**config.mk**
```make
export PLATFORM = ihp-sg13g2
export DESIGN_NAME = grating_motion_ctrl
export DESIGN_NICKNAME = d
export VERILOG_FILES = /design/src/rtl/grating_motion_ctrl.sv
export SDC_FILE = /design/constraint.sdc
export NUM_CORES = 1
export LEC_CHECK = 0
export ABC_AREA = 1
export BUFFER_PORTS_ARGS = -buffer_cell sg13g2_buf_2
export CAP_MARGIN = 10
export CORE_MARGIN = 25
export CORE_UTILIZATION = 25
export CTS_CLUSTER_DIAMETER = 60
export CTS_CLUSTER_SIZE = 8
export DETAILED_ROUTE_END_ITERATION = 8
export GPL_ROUTABILITY_DRIVEN = 0
export PLACE_DENSITY = 0.5
export SYNTH_ARGS = -nofsm -noshare
export SYNTH_HDL_FRONTEND = slang
export SYNTH_SLANG_ARGS = --single-unit
```
**constraint.sdc**
```tcl
create_clock -name CLOCK_50M -period 2.9 [get_ports CLOCK_50M]
set_clock_uncertainty 0.1 [all_clocks]
set_input_delay 0.145 -clock CLOCK_50M [delete_from_list [all_inputs] [get_ports CLOCK_50M]]
set_output_delay 0.145 -clock CLOCK_50M [all_outputs]
set_load 0.01 [all_outputs]
```
**src/rtl/grating_motion_ctrl.sv**
```systemverilog
// Purpose     : command-driven quadrature encoder emulator; counted, reversible, abortable moves timed by an NCO.
// Latency     : first edge ceil(2^ACC_W/inc) clocks after RUN entry; done one clock after the final step/abort.
// Backpressure: cmd_ready is high only in IDLE; cmd_valid outside IDLE is dropped, not queued.
//
// Ports:
//   CLOCK_50M, RST_n            clock and asynchronous active-low reset
//   cmd_valid/cmd_ready         command handshake (accept when both high)
//   cmd_dir, cmd_count, cmd_inc direction (0 = A leads B), edge count, NCO increment
//   abort                       terminate a running move
//   busy, done, done_aborted    status; done is a one-cycle pulse, done_aborted qualifies it
//   enc_a, enc_b, enc_z         encoder-style quadrature and index outputs
//   position                    signed edge count since reset (wraps)
module grating_motion_ctrl #(
    parameter int ACC_W         = 32,
    parameter int POS_W         = 32,
    parameter int LINES_PER_REV = 2500
) (
    input  logic             CLOCK_50M,
    input  logic             RST_n,
    input  logic             cmd_valid,
    output logic             cmd_ready,
    input  logic             cmd_dir,
    input  logic [31:0]      cmd_count,
    input  logic [ACC_W-1:0] cmd_inc,
    input  logic             abort,
    output logic             busy,
    output logic             done,
    output logic             done_aborted,
    output logic             enc_a,
    output logic             enc_b,
    output logic             enc_z,
    output logic [POS_W-1:0] position
);

    localparam int REV_EDGES = 4 * LINES_PER_REV;
    localparam int REV_W     = (REV_EDGES > 2) ? $clog2(REV_EDGES) : 1;
    localparam logic [REV_W-1:0] REV_LAST = REV_W'(REV_EDGES - 1);

    typedef enum logic [1:0] {
        S_IDLE = 2'd0,
        S_RUN  = 2'd1,
        S_DONE = 2'd2
    } state_t;

    // ------------------------------------------------------------------
    // State and datapath registers
    // ------------------------------------------------------------------
    state_t             r_state;
    logic [ACC_W-1:0]   r_acc;
    logic [ACC_W-1:0]   r_inc;
    logic               r_dir;
    logic [31:0]        r_remaining;
    logic [1:0]         r_phase;
    logic [REV_W-1:0]   r_rev_idx;
    logic [POS_W-1:0]   r_position;
    logic               r_cmd_ready;
    logic               r_busy;
    logic               r_done;
    logic               r_done_aborted;
    logic               r_enc_a;
    logic               r_enc_b;
    logic               r_enc_z;

    // ------------------------------------------------------------------
    // Next-state wires
    // ------------------------------------------------------------------
    state_t             w_state_nxt;
    logic [ACC_W-1:0]   w_acc_nxt;
    logic [ACC_W-1:0]   w_inc_nxt;
    logic               w_dir_nxt;
    logic [31:0]        w_rem_nxt;
    logic               w_step;
    logic               w_aborted_nxt;
    logic [ACC_W:0]     w_sum;
    logic               w_carry;
    logic               w_last;
    logic [1:0]         w_phase_nxt;
    logic [REV_W-1:0]   w_rev_nxt;
    logic [POS_W-1:0]   w_pos_nxt;
    logic               w_enc_a_nxt;
    logic               w_enc_b_nxt;
    logic               w_enc_z_nxt;

    // NCO: the carry out of the accumulator add is the step strobe on the same edge.
    assign w_sum   = {1'b0, r_acc} + {1'b0, r_inc};
    assign w_carry = w_sum[ACC_W];
    assign w_last  = (r_remaining == 32'd1);

    // ------------------------------------------------------------------
    // FSM: state register
    // ------------------------------------------------------------------
    always_ff @(posedge CLOCK_50M or negedge RST_n) begin
        if (!RST_n) begin
            r_state <= S_IDLE;
        end else begin
            r_state <= w_state_nxt;
        end
    end

    // ------------------------------------------------------------------
    // FSM: next state, command latching, step decision
    // ------------------------------------------------------------------
    always_comb begin
        w_state_nxt   = r_state;
        w_acc_nxt     = r_acc;
        w_inc_nxt     = r_inc;
        w_dir_nxt     = r_dir;
        w_rem_nxt     = r_remaining;
        w_step        = 1'b0;
        w_aborted_nxt = 1'b0;

        unique case (r_state)
            S_IDLE: begin
                if (cmd_valid) begin
                    w_acc_nxt = '0;
                    // A zero increment would never produce a carry; run at the slowest rate instead.
                    w_inc_nxt = (cmd_inc == '0) ? ACC_W'(1) : cmd_inc;
                    w_dir_nxt = cmd_dir;
                    w_rem_nxt = cmd_count;
                    // A zero-length move skips RUN so no edge can ever be emitted.
                    w_state_nxt = (cmd_count == 32'd0) ? S_DONE : S_RUN;
                end
            end
            S_RUN: begin
                w_acc_nxt = w_sum[ACC_W-1:0];
                // Abort suppresses a pending step, except the final one: a move that
                // completes on the abort cycle is reported as a normal completion.
                if (w_carry && (w_last || !abort)) begin
                    w_step    = 1'b1;
                    w_rem_nxt = r_remaining - 32'd1;
                    if (w_last) begin
                        w_state_nxt = S_DONE;
                    end
                end else if (abort) begin
                    w_state_nxt   = S_DONE;
                    w_aborted_nxt = 1'b1;
                end
            end
            S_DONE: begin
                w_state_nxt = S_IDLE;
            end
            default: begin
                w_state_nxt = S_IDLE;
            end
        endcase
    end

    // ------------------------------------------------------------------
    // Step datapath: phase, revolution index, position, encoder pins
    // ------------------------------------------------------------------
    always_comb begin
        w_phase_nxt = r_phase;
        w_rev_nxt   = r_rev_idx;
        w_pos_nxt   = r_position;

        if (w_step) begin
            if (r_dir) begin
                w_phase_nxt = r_phase - 2'd1;
                w_rev_nxt   = (r_rev_idx == '0) ? REV_LAST : (r_rev_idx - REV_W'(1));
                w_pos_nxt   = r_position - POS_W'(1);
            end else begin
                w_phase_nxt = r_phase + 2'd1;
                w_rev_nxt   = (r_rev_idx == REV_LAST) ? '0 : (r_rev_idx + REV_W'(1));
                w_pos_nxt   = r_position + POS_W'(1);
            end
        end

        // Gray sequence 00 -> 10 -> 11 -> 01: only one pin toggles per step.
        w_enc_a_nxt = (w_phase_nxt == 2'd1) || (w_phase_nxt == 2'd2);
        w_enc_b_nxt = (w_phase_nxt == 2'd2) || (w_phase_nxt == 2'd3);
        w_enc_z_nxt = (w_rev_nxt == '0);
    end

    // ------------------------------------------------------------------
    // Datapath and output registers
    // ------------------------------------------------------------------
    always_ff @(posedge CLOCK_50M or negedge RST_n) begin
        if (!RST_n) begin
            r_acc          <= '0;
            r_inc          <= '0;
            r_dir          <= 1'b0;
            r_remaining    <= '0;
            r_phase        <= 2'd0;
            r_rev_idx      <= '0;
            r_position     <= '0;
            r_cmd_ready    <= 1'b1;
            r_busy         <= 1'b0;
            r_done         <= 1'b0;
            r_done_aborted <= 1'b0;
            r_enc_a        <= 1'b0;
            r_enc_b        <= 1'b0;
            r_enc_z        <= 1'b1;
        end else begin
            r_acc          <= w_acc_nxt;
            r_inc          <= w_inc_nxt;
            r_dir          <= w_dir_nxt;
            r_remaining    <= w_rem_nxt;
            r_phase        <= w_phase_nxt;
            r_rev_idx      <= w_rev_nxt;
            r_position     <= w_pos_nxt;
            // Status flags are registered copies of the decoded next state.
            r_cmd_ready    <= (w_state_nxt == S_IDLE);
            r_busy         <= (w_state_nxt != S_IDLE);
            r_done         <= (w_state_nxt == S_DONE);
            r_done_aborted <= w_aborted_nxt;
            r_enc_a        <= w_enc_a_nxt;
            r_enc_b        <= w_enc_b_nxt;
            r_enc_z        <= w_enc_z_nxt;
        end
    end

    assign cmd_ready    = r_cmd_ready;
    assign busy         = r_busy;
    assign done         = r_done;
    assign done_aborted = r_done_aborted;
    assign enc_a        = r_enc_a;
    assign enc_b        = r_enc_b;
    assign enc_z        = r_enc_z;
    assign position     = r_position;

endmodule

```
==> summary.md, run 1 <==
| Metric | Value |
|---|---|
| Status | complete, but fails checks |
| Violated checks | fanout limit |
| DR WL Metal3 | 18.91 mm |
| Wire per inst | 22.82 um |
| Cells after Synth | roughly 1,400 |
| Mapped Area | approximately 18,000 um2 |
| Finished Layout Cells | 1,719 |
| #FFs+latches synth | roughly 150 |
| Clock net sink count | about 150 |
| Tcrit/Tclk final | 0.9365 |
| Top cell by count, worst path | nor2_2 |
| Fmax | about 370 MHz |
| HP Class | input port to register |
| CP max-delay cell | dfrbpq_2 |
| Core area | approximately 71,000 um2 |
| Clock slew at reported path FFs | approximately 0.030 ns |
| Req. time, crit path | between 3 and 4 ns |
| Initial Util | 0.2540 |
| CTS tree | done |
| Synth cell types | 29 |
| Vias/cell | 5.503 |
| Pwr/cell area | ~500 nW/um2 |
| Final Max Tran Viols | 0 |
| Rel. slew slack | 0.8316 |
| DIE WIDTH | between 300 and 400 um |
| DRC | 0 |
| DR iter-0 viols | 434 |
| Area Overhead vs Synth | 26.23% |
| Max cap viols | 0 |
| Max-fanout violation count | 1 |
| CTS Buffer Depth | 3 |
| Register area share after synthesis | 0.4143 |
| Routed Metal2 length | around 20 mm |
| First-pass GRT wire length | just over 60 mm |
| DR vias | 9,460 |
| Fin worst setup slack | approximately 0.18 ns |
| Port Buffers | between 100 and 150 |
| TritonRoute pass-1 iters | 4 |
| Total CTS buffers | 49 |
| Critical Path Source Type | register |
| Yosys warns | 1 |
| P_leak | 3121 nW |
| Ant. Diodes | 0 |
| Largest net degree at the start of global routing | 17 |
| Worst Path Arrival | 2.87 ns |
| FP Rows | 70 |
| Share of layout cells above drive strength 1 | 0.1524 |
| Initial antenna violation count | 0 |
| Final setup fails | 0 |
| Vias in the first global route | 9,595 |
| Final net count | about 1,800 |
| Post-Syn Nets | 1,450 |
| ANT nets after route | 0 |
| Bufs and invs on worst path | 3 |
| R2R setup slack | approximately 0.18 ns |
| Final wirelength | 39.22 mm |
| Register share of total power | 0.408 |
| Peak supply drop | between 0.015 and 0.02 V |
| Full die area | roughly 100,000 um2 |
| Internal | 0.007480 W |
| Top Layer Used | Metal5 |
| DP HPWL | approximately 30 mm |
| Tapcell count | 0 |
| CP Max Fanout | 4 |
| Mean post-synth cell area | around 13 um2 |
| Switch share | 0.3263 |
| Skew-Pair Late Insertion Delay | around 0.38 ns |
| CTS root buf | buf_8 |
| Gr ovfl total | 0 |
| Worst Tran Pin Value | between 0.4 and 0.5 ns |
| # IOs | 108 |
| WL Metal4 | about 550 um |
| Combinational Power Share | 0.375 |
| Crit end category | register |
| All-layer global routing usage | 0.04966 |
| Total Power | 0.01111 W |
| Clock Power Share | 0.217 |
| Fin crit period | around 2.7 ns |
| Fin. Hold Viols | 0 |
| Setup Slack @ Placement | -0.05653 ns |
| Post-synth top flop | dfrbpq_1 |
| Switching Power | 0.003625 W |
| Crit path kind | register to register |
| Top delay family on crit path | simple AND/OR/NAND/NOR gates |
| Htree depth | 5 |
| Placed cell count | 1,542 |
| Filler Cells Inserted | 4,763 |
| Die H | approximately 320 um |
| RSZ-0062 raised after global routing | true |
| Crit-path max cell delay | 0.19 ns |
area by class of cell:
class                           instances  area (um2)  share of cell area
Clock buffer                           49        1504             0.06630
Timing Repair Buffer                  329        3478              0.1533
Sequential cell                       152        7461              0.3289
Inverter                              217        1192             0.05255
Multi-Input combinational cell        964        9007              0.3970
Clock inverter                          8       43.55            0.001920
what timing repair did:
item | CTS | global route
setup buffers | 0 | 52
endpoints found under the hold margin | 69 | 0
pin swaps | 0 | 28
resized for setup | 4 | 61
hold buffers | 68 | 0
endpoints found under the setup margin | 36 | 81
state kept, by name, indices dropped and copies added, names as in the netlist, 14 cells and up:
register and cells:
position 32, r_rev_idx 14, r_acc 32, r_inc 32, r_remaining 32
worst min-delay path, delay by kind of cell:
kind	cells	cell delay (ns)
buffers and inverters	3	0.25
AND/OR/NAND/NOR	1	0.05
AO/OA/AOI/OAI	1	0.08
cell usage in the layout, fill, tap and decap left out, types with 20 or more instances in the layout:
| cell type | synthesis | routed |
|---|---|---|
| dlygate4sd3_1 | 0 | 68 |
| buf_8 | 5 | 49 |
| nand2_1 | 271 | 238 |
| a21oi_1 | 80 | 79 |
| xnor2_1 | 64 | 64 |
| mux2_1 | 20 | 20 |
| buf_2 | 14 | 113 |
| xor2_1 | 35 | 35 |
| dfrbpq_1 | 152 | 144 |
| nand2_2 | 18 | 51 |
| o21ai_1 | 166 | 166 |
| nor2_1 | 156 | 152 |
| inv_1 | 213 | 221 |
| nand3_1 | 47 | 47 |
| buf_1 | 27 | 131 |
through the flow:
stage	hold slack (ns)	utilization	area, um2	setup TNS [ns]
after global routing	0.1161	0.3207	22690	-0.5667
after floorplan	0.1405	-	17970	0
after detailed placement	0.1923	0.2740	19380	-0.7081
after global placement	0.1912	0.2740	19380	-0.3906
after CTS	0.07747	0.3117	22050	0
final	0.09333	0.3207	22690	0
final timing paths:
| kind | startpoint | to | cells after the start |
|---|---|---|---|
| setup reg to reg | r_remaining[1] | r_remaining[31] | 33 |
| hold / removal | cmd_valid | done | 5 |
| min in group asynchronous | RST_n | r_acc[23] | 2 |
| hold reg to reg | r_acc[19] | r_acc[19] | 2 |
| max in group asynchronous | RST_n | r_inc[6] | 5 |
| setup / recovery | r_remaining[1] | r_remaining[31] | 33 |
cells in the mapped netlist, types with 17 or more instances:
| library cell | instances | area (um2) |
|---|---|---|
| nand2_1 | 271 | 1967 |
| nand3_1 | 47 | 426.4 |
| nand2_2 | 18 | 196.0 |
| a21oi_1 | 80 | 725.8 |
| dfrbpq_1 | 152 | 7446 |
| xnor2_1 | 64 | 929.0 |
| nor3_1 | 17 | 154.2 |
| inv_1 | 213 | 1159 |
| nor4_1 | 17 | 185.1 |
| nor2_1 | 156 | 1132 |
| mux2_1 | 20 | 362.9 |
| buf_1 | 27 | 196.0 |
| o21ai_1 | 166 | 1506 |
| xor2_1 | 35 | 508.0 |
kinds of logic after synthesis:
family | synth area share
flops | 0.4143
simple gates | 0.2575
compound gates | 0.1358
buf+inv | 0.09228
mux | 0.02019
xor+xnor | 0.07996
power groups by stage:
stage / combinational [W] / clock (W) / sequential (W)
CTS: 0.00395 / 0.00246 / 0.00454
global route: 0.00470 / 0.00256 / 0.00463
global placement: 0.00384 / 0 / 0.00455
floorplan: 0.00291 / 0 / 0.00443
detailed placement: 0.00387 / 0 / 0.00455
finish: 0.00416 / 0.00241 / 0.00453
routing by layer:
| metal | track usage | vias up |
|---|---|---|
| Metal5 | 0 | - |
| Metal4 | 0 | 2 |
| Metal3 | 0.09044 | 118 |
| Metal2 | 0.1096 | 4163 |
| Metal1 | - | 5177 |
No activity file was read; power rests on OpenSTA's default activity.
==> run 2, diff against run 1 <==
SLEW_MARGIN = 25   (was unset)
clock period = 2.57 ns   (was 2.9 ns; I/O delays follow)
==> run 2 against run 1 <==
- the flow finishes with violations (fanout limit, setup timing)
- fmax is 5.5% higher
- non-clock buffer count is 106 higher
- global-route usage is 0.13 points higher
- core utilization is 2.5 points higher
- via count is 2.6% higher
- combinational power is 32% higher
- first-iteration DRC count is 31% lower
- critical path depth is 1 higher
- sequential power is 13% higher
- flip-flop and latch count stayed put
- critical path type unchanged
- critical endpoint is now r_remaining[11]
- highest routed layer unchanged
==> summary.md, run 2 (synthesis results as in run 1) <==
| Metric | Value |
|---|---|
| Tcrit/Tclk final | 1.001 |
| Commonest cells after routing, fill and taps aside | inv_1 (220), buf_1 (212), nand2_1 (177) |
| DIE WIDTH | ~320 um |
| Max cap viols | 0 |
| Switch share | 0.3266 |
| Min-delay src | cmd_valid |
| FF-to-FF path depth | 34 |
| Fin worst setup slack | -0.003511 ns |
| Most common cell after layout, fill and taps aside | inv_1 |
| Combinational Power Share | 0.412 |
| CP Max Fanout | 8 |
| # IOs | 108 |
| Top cell by count, worst path | nand2_2 |
| R2R setup slack | -0.004 ns |
| Worst Tran Pin Value | 0.3886 ns |
| Share of layout cells above drive strength 1 | 0.1956 |
| Violated checks | fanout limit, setup timing |
| Final setup fails | 3 |
| Vias/cell | 5.318 |
| ANT nets after route | 0 |
| Worst Path Arrival | 2.73 ns |
| DP HPWL | 30.48 mm |
| Crit path kind | register to register |
| RSZ-0062 raised after global routing | true |
| Full die area | between 100,000 and 150,000 um2 |
| Gr ovfl total | 0 |
| Hold-critical path endpoint | r_state[0] |
| Port Buffers | ~110 |
| Cell Area, Placed | 20,240 um2 |
| Final Max Tran Viols | 0 |
| Tapcell count | 0 |
| Hold WS | around 0.08 ns |
| Initial Util | 0.2540 |
| Area Overhead vs Synth | 36.11% |
| Die H | around 320 um |
| Register share of total power | 0.384 |
| DR vias | between 9,000 and 10,000 |
| Skew-Pair Late Insertion Delay | approximately 0.38 ns |
| Fmax | about 390 MHz |
| CTS Buffer Depth | 3 |
| Switching Power | between 0.004 and 0.005 W |
| Initial antenna violation count | 0 |
| Htree depth | 5 |
| Fin crit period | about 2.6 ns |
| Capture point of the worst reg-to-reg path | r_remaining[11] |
| Rel. slew slack | 0.8450 |
| Core area | between 70,000 and 80,000 um2 |
| Peak supply drop | between 0.009 and 0.01 V |
| Crit-path max cell delay | ~0.19 ns |
| Clock Power Share | 0.204 |
| DR iter-0 viols | 301 |
| Clock slew at reported path FFs | 0.03 ns |
| Internal | roughly 0.009 W |
| HP Class | input port to register |
| Status | complete, but fails checks |
| DRC | 0 |
| Max-fanout violation count | 1 |
| First-pass GRT wire length | 62.11 mm |
| Crit end category | register |
| Ant. Diodes | 0 |
| Final wirelength | 40.23 mm |
| CTS root buf | buf_8 |
| Final instance area | roughly 24,000 um2 |
| Hold depth | 6 |
| Clock net sink count | about 150 |
| All-layer global routing usage | 0.05099 |
| Vias in the first global route | between 9,000 and 10,000 |
| Critical Path Source Type | register |
| Fin. Hold Viols | 0 |
| Worst r2r src | r_acc[0] |
| Req. time, crit path | 2.73 ns |
| P_leak | slightly above 3000 nW |
| Largest net degree at the start of global routing | 17 |
| Wire per inst | between 20 and 25 um |
| CP max-delay cell | dfrbpq_2 |
| Final net count | ~1,900 |
| CTS tree | done |
| Pwr/cell area | 544.8 nW/um2 |
| TritonRoute pass-1 iters | 4 |
| Total CTS buffers | 49 |
| FP Rows | 70 |
==> run 2: cell types whose count changed in the layout (fill, tap and decap cells not counted), moves of 3 or more <==
cell,delta
dfrbpq_1,+3
nor2_2,+7
buf_1,+81
nor2_1,-7
buf_2,+6
nand2_1,-61
a21oi_1,-3
dfrbpq_2,-3
a21oi_2,+3
buf_16,+19
nand2_2,+61
==> run 2: area by class of cell <==
type                    count  area (um2)
fillers                  4675       46280
multi-input cells         964        9273
flip-flops and latches    152        7455
repair buffers            435        4984
clock buffers              49        1504
inverters                 217        1201
clock inverters             8       43.55
==> run 2: stage by stage <==
step | utilization | std cells | power (W) | TNS, ns | setup WS (ns)
after CTS | 0.3280 | 1797 | 0.01285 | 0 | 0.0004312
after floorplan | - | 1381 | 0.008288 | 0 | 0.01079
final | 0.3458 | 1825 | 0.01333 | -0.007155 | -0.003511
after global placement | 0.2862 | 1650 | 0.009806 | -6.758 | -0.1913
after detailed placement | 0.2862 | 1650 | 0.009853 | -8.446 | -0.1937
after global routing | 0.3458 | 1825 | 0.01428 | -12.96 | -0.2508
==> run 2: repair_timing <==
| action | in CTS | in global routing |
|---|---|---|
| hold endpoints to repair | 71 | 0 |
| hold buffers | 69 | 0 |
| gates resized for setup | 27 | 161 |
| pin swaps | 8 | 43 |
| setup buffers | 21 | 43 |
| endpoints found under the setup margin | 74 | 87 |
==> run 2: power groups by stage <==
stage               logic (W)  registers, W  clock network, W
floorplan             0.00329       0.00500                 0
finish                0.00549       0.00512           0.00272
global placement      0.00468       0.00513                 0
global route          0.00615       0.00523           0.00289
CTS                   0.00497       0.00511           0.00277
detailed placement    0.00472       0.00513                 0
==> run 2: layer usage <==
| layer | wire length (um) | up-vias | GRT usage |
|---|---|---|---|
| Metal5 | 5 | - | 0 |
| Metal4 | 508 | 2 | 0 |
| Metal3 | 19030 | 82 | 0.08975 |
| Metal2 | 20690 | 4227 | 0.1165 |
| Metal1 | - | 5395 | - |
==> run 2: worst max path at each step <==
stage                         from         endpoint  slack, ns  depth (start not counted)
after detailed placement  r_inc[0]            enc_z      -0.19                         35
final                     r_acc[0]  r_remaining[11]     -0.004                         34
after global placement    r_inc[0]            enc_z      -0.19                         35
after floorplan           r_inc[0]            enc_z       0.01                         35
after CTS                 r_acc[0]            enc_z     0.0004                         36
after global routing      r_acc[0]            enc_z      -0.25                         36
==> run 2: critical path, delay by kind of cell (launching register included) <==
family          cells  cell delay [ns]
compound gates      1             0.14
buf+inv             3             0.30
flops               1             0.19
mux                 1             0.15
simple gates       29             1.57
==> run 3, diff against run 2 <==
ABC_AREA = unset   (was 1)
==> run 3 against run 2 <==
- first-iteration DRC count up 20%
- synthesized cell count decreased by 7.4%
- worst hold slack better by 0.038 ns
- sequential share of layout area increased by 3.7 points
- core utilization fell by 4.4 points
- the run ends with fanout limit unresolved
- wire length is 3.5% higher
==> summary.md, run 3 <==
| Metric | Value |
|---|---|
| TritonRoute pass-1 iters | 5 |
| Synth cell types | 34 |
| Max-fanout violation count | 1 |
| Min-delay src | cmd_valid |
| Top cells by count, synth | o21ai_1 (179), dfrbpq_1 (152), nand2_1 (120) |
| ANT nets after route | 0 |
| #FFs+latches synth | roughly 150 |
| Worst Path Arrival | between 2 and 2.5 ns |
| Max cap viols | 0 |
| Final setup fails | 0 |
| Gr ovfl total | 0 |
| Internal | about 0.0078 W |
| Largest family of logic cells by synthesized area | simple AND/OR/NAND/NOR gates |
| Post-synth top flop | dfrbpq_1 |
| Vias in the first global route | around 9,700 |
| Setup Slack @ Placement | 0.2062 ns |
| Req. time, crit path | 2.72 ns |
| Initial antenna violation count | 0 |
| Post-Syn Nets | around 1,300 |
| Fin. Hold Viols | 0 |
| Skew-Pair Late Insertion Delay | 0.37 ns |
| DR iter-0 viols | approximately 360 |
| Mux cell area share after synthesis | 0.03074 |
| Ant. Diodes | 0 |
| Most common cell in the netlist | o21ai_1 |
| Status | complete, but fails checks |
| Largest net degree at the start of global routing | 17 |
| Clock slew at reported path FFs | approximately 0.030 ns |
| Total CTS buffers | roughly 50 |
| Port Buffers | approximately 110 |
| # IOs | between 100 and 150 |
| Clock net sink count | between 150 and 200 |
| Hold WS | roughly 0.12 ns |
| Wire per inst | 27.57 um |
| CTS tree | done |
| Rel. slew slack | 0.7657 |
| Fin crit period | roughly 2.3 ns |
| Final wirelength | 41.63 mm |
| Cell Area, Placed | approximately 19,000 um2 |
| DRC | 0 |
| Worst r2r src | r_remaining[12] |
| Simple-gate area share of the yosys netlist | 0.2484 |
| Commonest cells after routing, fill and taps aside | o21ai_1 (179), dfrbpq_1 (152), nand2_1 (120) |
| Final instance area | 21,810 um2 |
| FP Rows | 71 |
| Mapped Area | between 15,000 and 20,000 um2 |
| Share of layout cells above drive strength 1 | 0.1166 |
| CP Max Fanout | 8 |
| Tapcell count | 0 |
| Clock Power Share | 0.239 |
| Mean post-synth cell area | between 10 and 15 um2 |
| Yosys warns | 1 |
| Register share of total power | 0.459 |
| Violated checks | fanout limit |
| Crit path kind | register to register |
| Bufs and invs on worst path | 3 |
| Crit path from | r_remaining[12] |
| CTS Buffer Depth | 3 |
| Area Overhead vs Synth | 19.22% |
| Compound-Gate Fraction of Synth Area | 0.1733 |
| P_leak | approximately 3300 nW |
| All-layer global routing usage | 0.05259 |
| Switch share | 0.3110 |
| Fmax | between 400 and 500 MHz |
| Critical Path Source Type | register |
| CP max-delay cell | or3_1 |
| Vias/cell | ~6.3 |
| Pwr/cell area | between 500 and 600 nW/um2 |
| Tcrit/Tclk final | 0.9084 |
| Synth area leaders | dfrbpq_1 (41%), o21ai_1 (8.9%), nand2_1 (4.8%), xnor2_1 (4.4%), nor2_1 (3.8%) |
| Most common cell after layout, fill and taps aside | o21ai_1 |
| DR vias | ~9,500 |
| Xor/xnor cell area share of the yosys netlist | 0.06823 |
| Worst-path cell chain | nor4_2 -> nand4_1 -> or3_1 -> a21oi_2 -> and2_1 -> a22oi_1 -> nand2_2 -> nor2_1 -> buf_8 -> buf_2 -> buf_2 -> o21ai_1 -> o21ai_1 |
| Combinational Power Share | 0.302 |
| Cells after Synth | between 1,000 and 1,500 |
| Initial Util | 0.2527 |
| First-pass GRT wire length | roughly 65 mm |
| HP Class | input port to register |
| Fin worst setup slack | between 0.2 and 0.25 ns |
| DP HPWL | 32.09 mm |
| RSZ-0062 raised after global routing | true |
| Peak supply drop | 0.007177 V |
| CTS root buf | buf_8 |
| Final Max Tran Viols | 0 |
| Synth top area share | 0.4070 |
| Htree depth | 5 |
| DIE WIDTH | approximately 320 um |
| Core area | 72,400 um2 |
| Final net count | about 1,600 |
| Die H | approximately 320 um |
| Worst Tran Pin Value | 0.5874 ns |
| Switching Power | roughly 0.0035 W |
| Top delay family on crit path | simple AND/OR/NAND/NOR gates |
| Register area share after synthesis | 0.4070 |
| Crit end category | register |
| Post-Route Utilization | 0.3013 |
| Yosys top cell by area | dfrbpq_1 |
| Full die area | 102,700 um2 |
| Crit-path max cell delay | 0.23 ns |
run 3: cell types whose count changed in the layout (fill, tap and decap cells not counted), moves of 28 or more:
cell	delta
nand2_1	-57
buf_1	-115
nand2_2	-111
inv_1	-139
nor2_1	-50
nor3_1	+28
run 3: what timing repair did:
item | CTS | global route
gates resized for setup | 0 | 2
setup endpoints to repair | 0 | 30
endpoints found under the hold margin | 69 | 0
setup buffers | 0 | 3
hold buffers | 67 | 0
run 3: cell families (layout without fill, tap and decap cells):
family | Yosys count | after routing
xor+xnor | 86 | 86
buf+inv | 181 | 412
flops | 152 | 152
simple gates | 505 | 505
mux | 31 | 31
compound gates | 324 | 324
run 3: area by class of cell:
| type | count | area (um2) |
|---|---|---|
| multi-input cells | 946 | 9538 |
| repair buffers | 282 | 2883 |
| clock buffers | 49 | 1504 |
| clock inverters | 8 | 43.55 |
| inverters | 73 | 397.4 |
| fillers | 4836 | 50590 |
| flip-flops and latches | 152 | 7446 |
run 3: stage by stage:
step / setup TNS (ns) / instances / power, W
after floorplan: 0 / 1279 / 0.007650
after global placement: 0 / 1383 / 0.008583
after detailed placement: 0 / 1383 / 0.008607
after CTS: 0 / 1507 / 0.01142
after global routing: -0.01100 / 1510 / 0.01207
final: 0 / 1510 / 0.01139
run 3: per-layer routing:
metal | vias to the layer above | track usage | routed length [um]
Metal5 | - | 0 | 3
Metal4 | 2 | 0 | 593
Metal3 | 119 | 0.09806 | 21250
Metal2 | 4399 | 0.1133 | 19790
Metal1 | 4990 | - | -
run 3: path summary, 6_finish.rpt:
path / end / slack [ns] / cells after the start
worst max-delay path: r_remaining[27] / 0.24 / 13
worst min-delay path: done / 0.12 / 5
worst max register to register: r_remaining[27] / 0.24 / 13
worst min register to register: position[31] / 0.17 / 1
max in group asynchronous: r_inc[4] / 1.33 / 5
min in group asynchronous: r_acc[23] / 0.29 / 2
run 3: power groups by stage:
stage	sequential (W)	combinational, W	clock, W
after floorplan	0.00487	0.00278	0
after global placement	0.00524	0.00334	0
after detailed placement	0.00524	0.00336	0
after CTS	0.00523	0.00344	0.00275
after global routing	0.00535	0.00386	0.00286
final	0.00523	0.00344	0.00272
run 3: worst reg2reg max path, stage by stage, from the launching register on:
cell	delay, ns
dfrbpq_1	0.20
nor4_2	0.21
nand4_1	0.20
or3_1	0.23
a21oi_2	0.12
and2_1	0.13
a22oi_1	0.19
nand2_2	0.17
nor2_1	0.11
buf_8	0.13
buf_2	0.11
buf_2	0.12
o21ai_1	0.11
o21ai_1	0.06
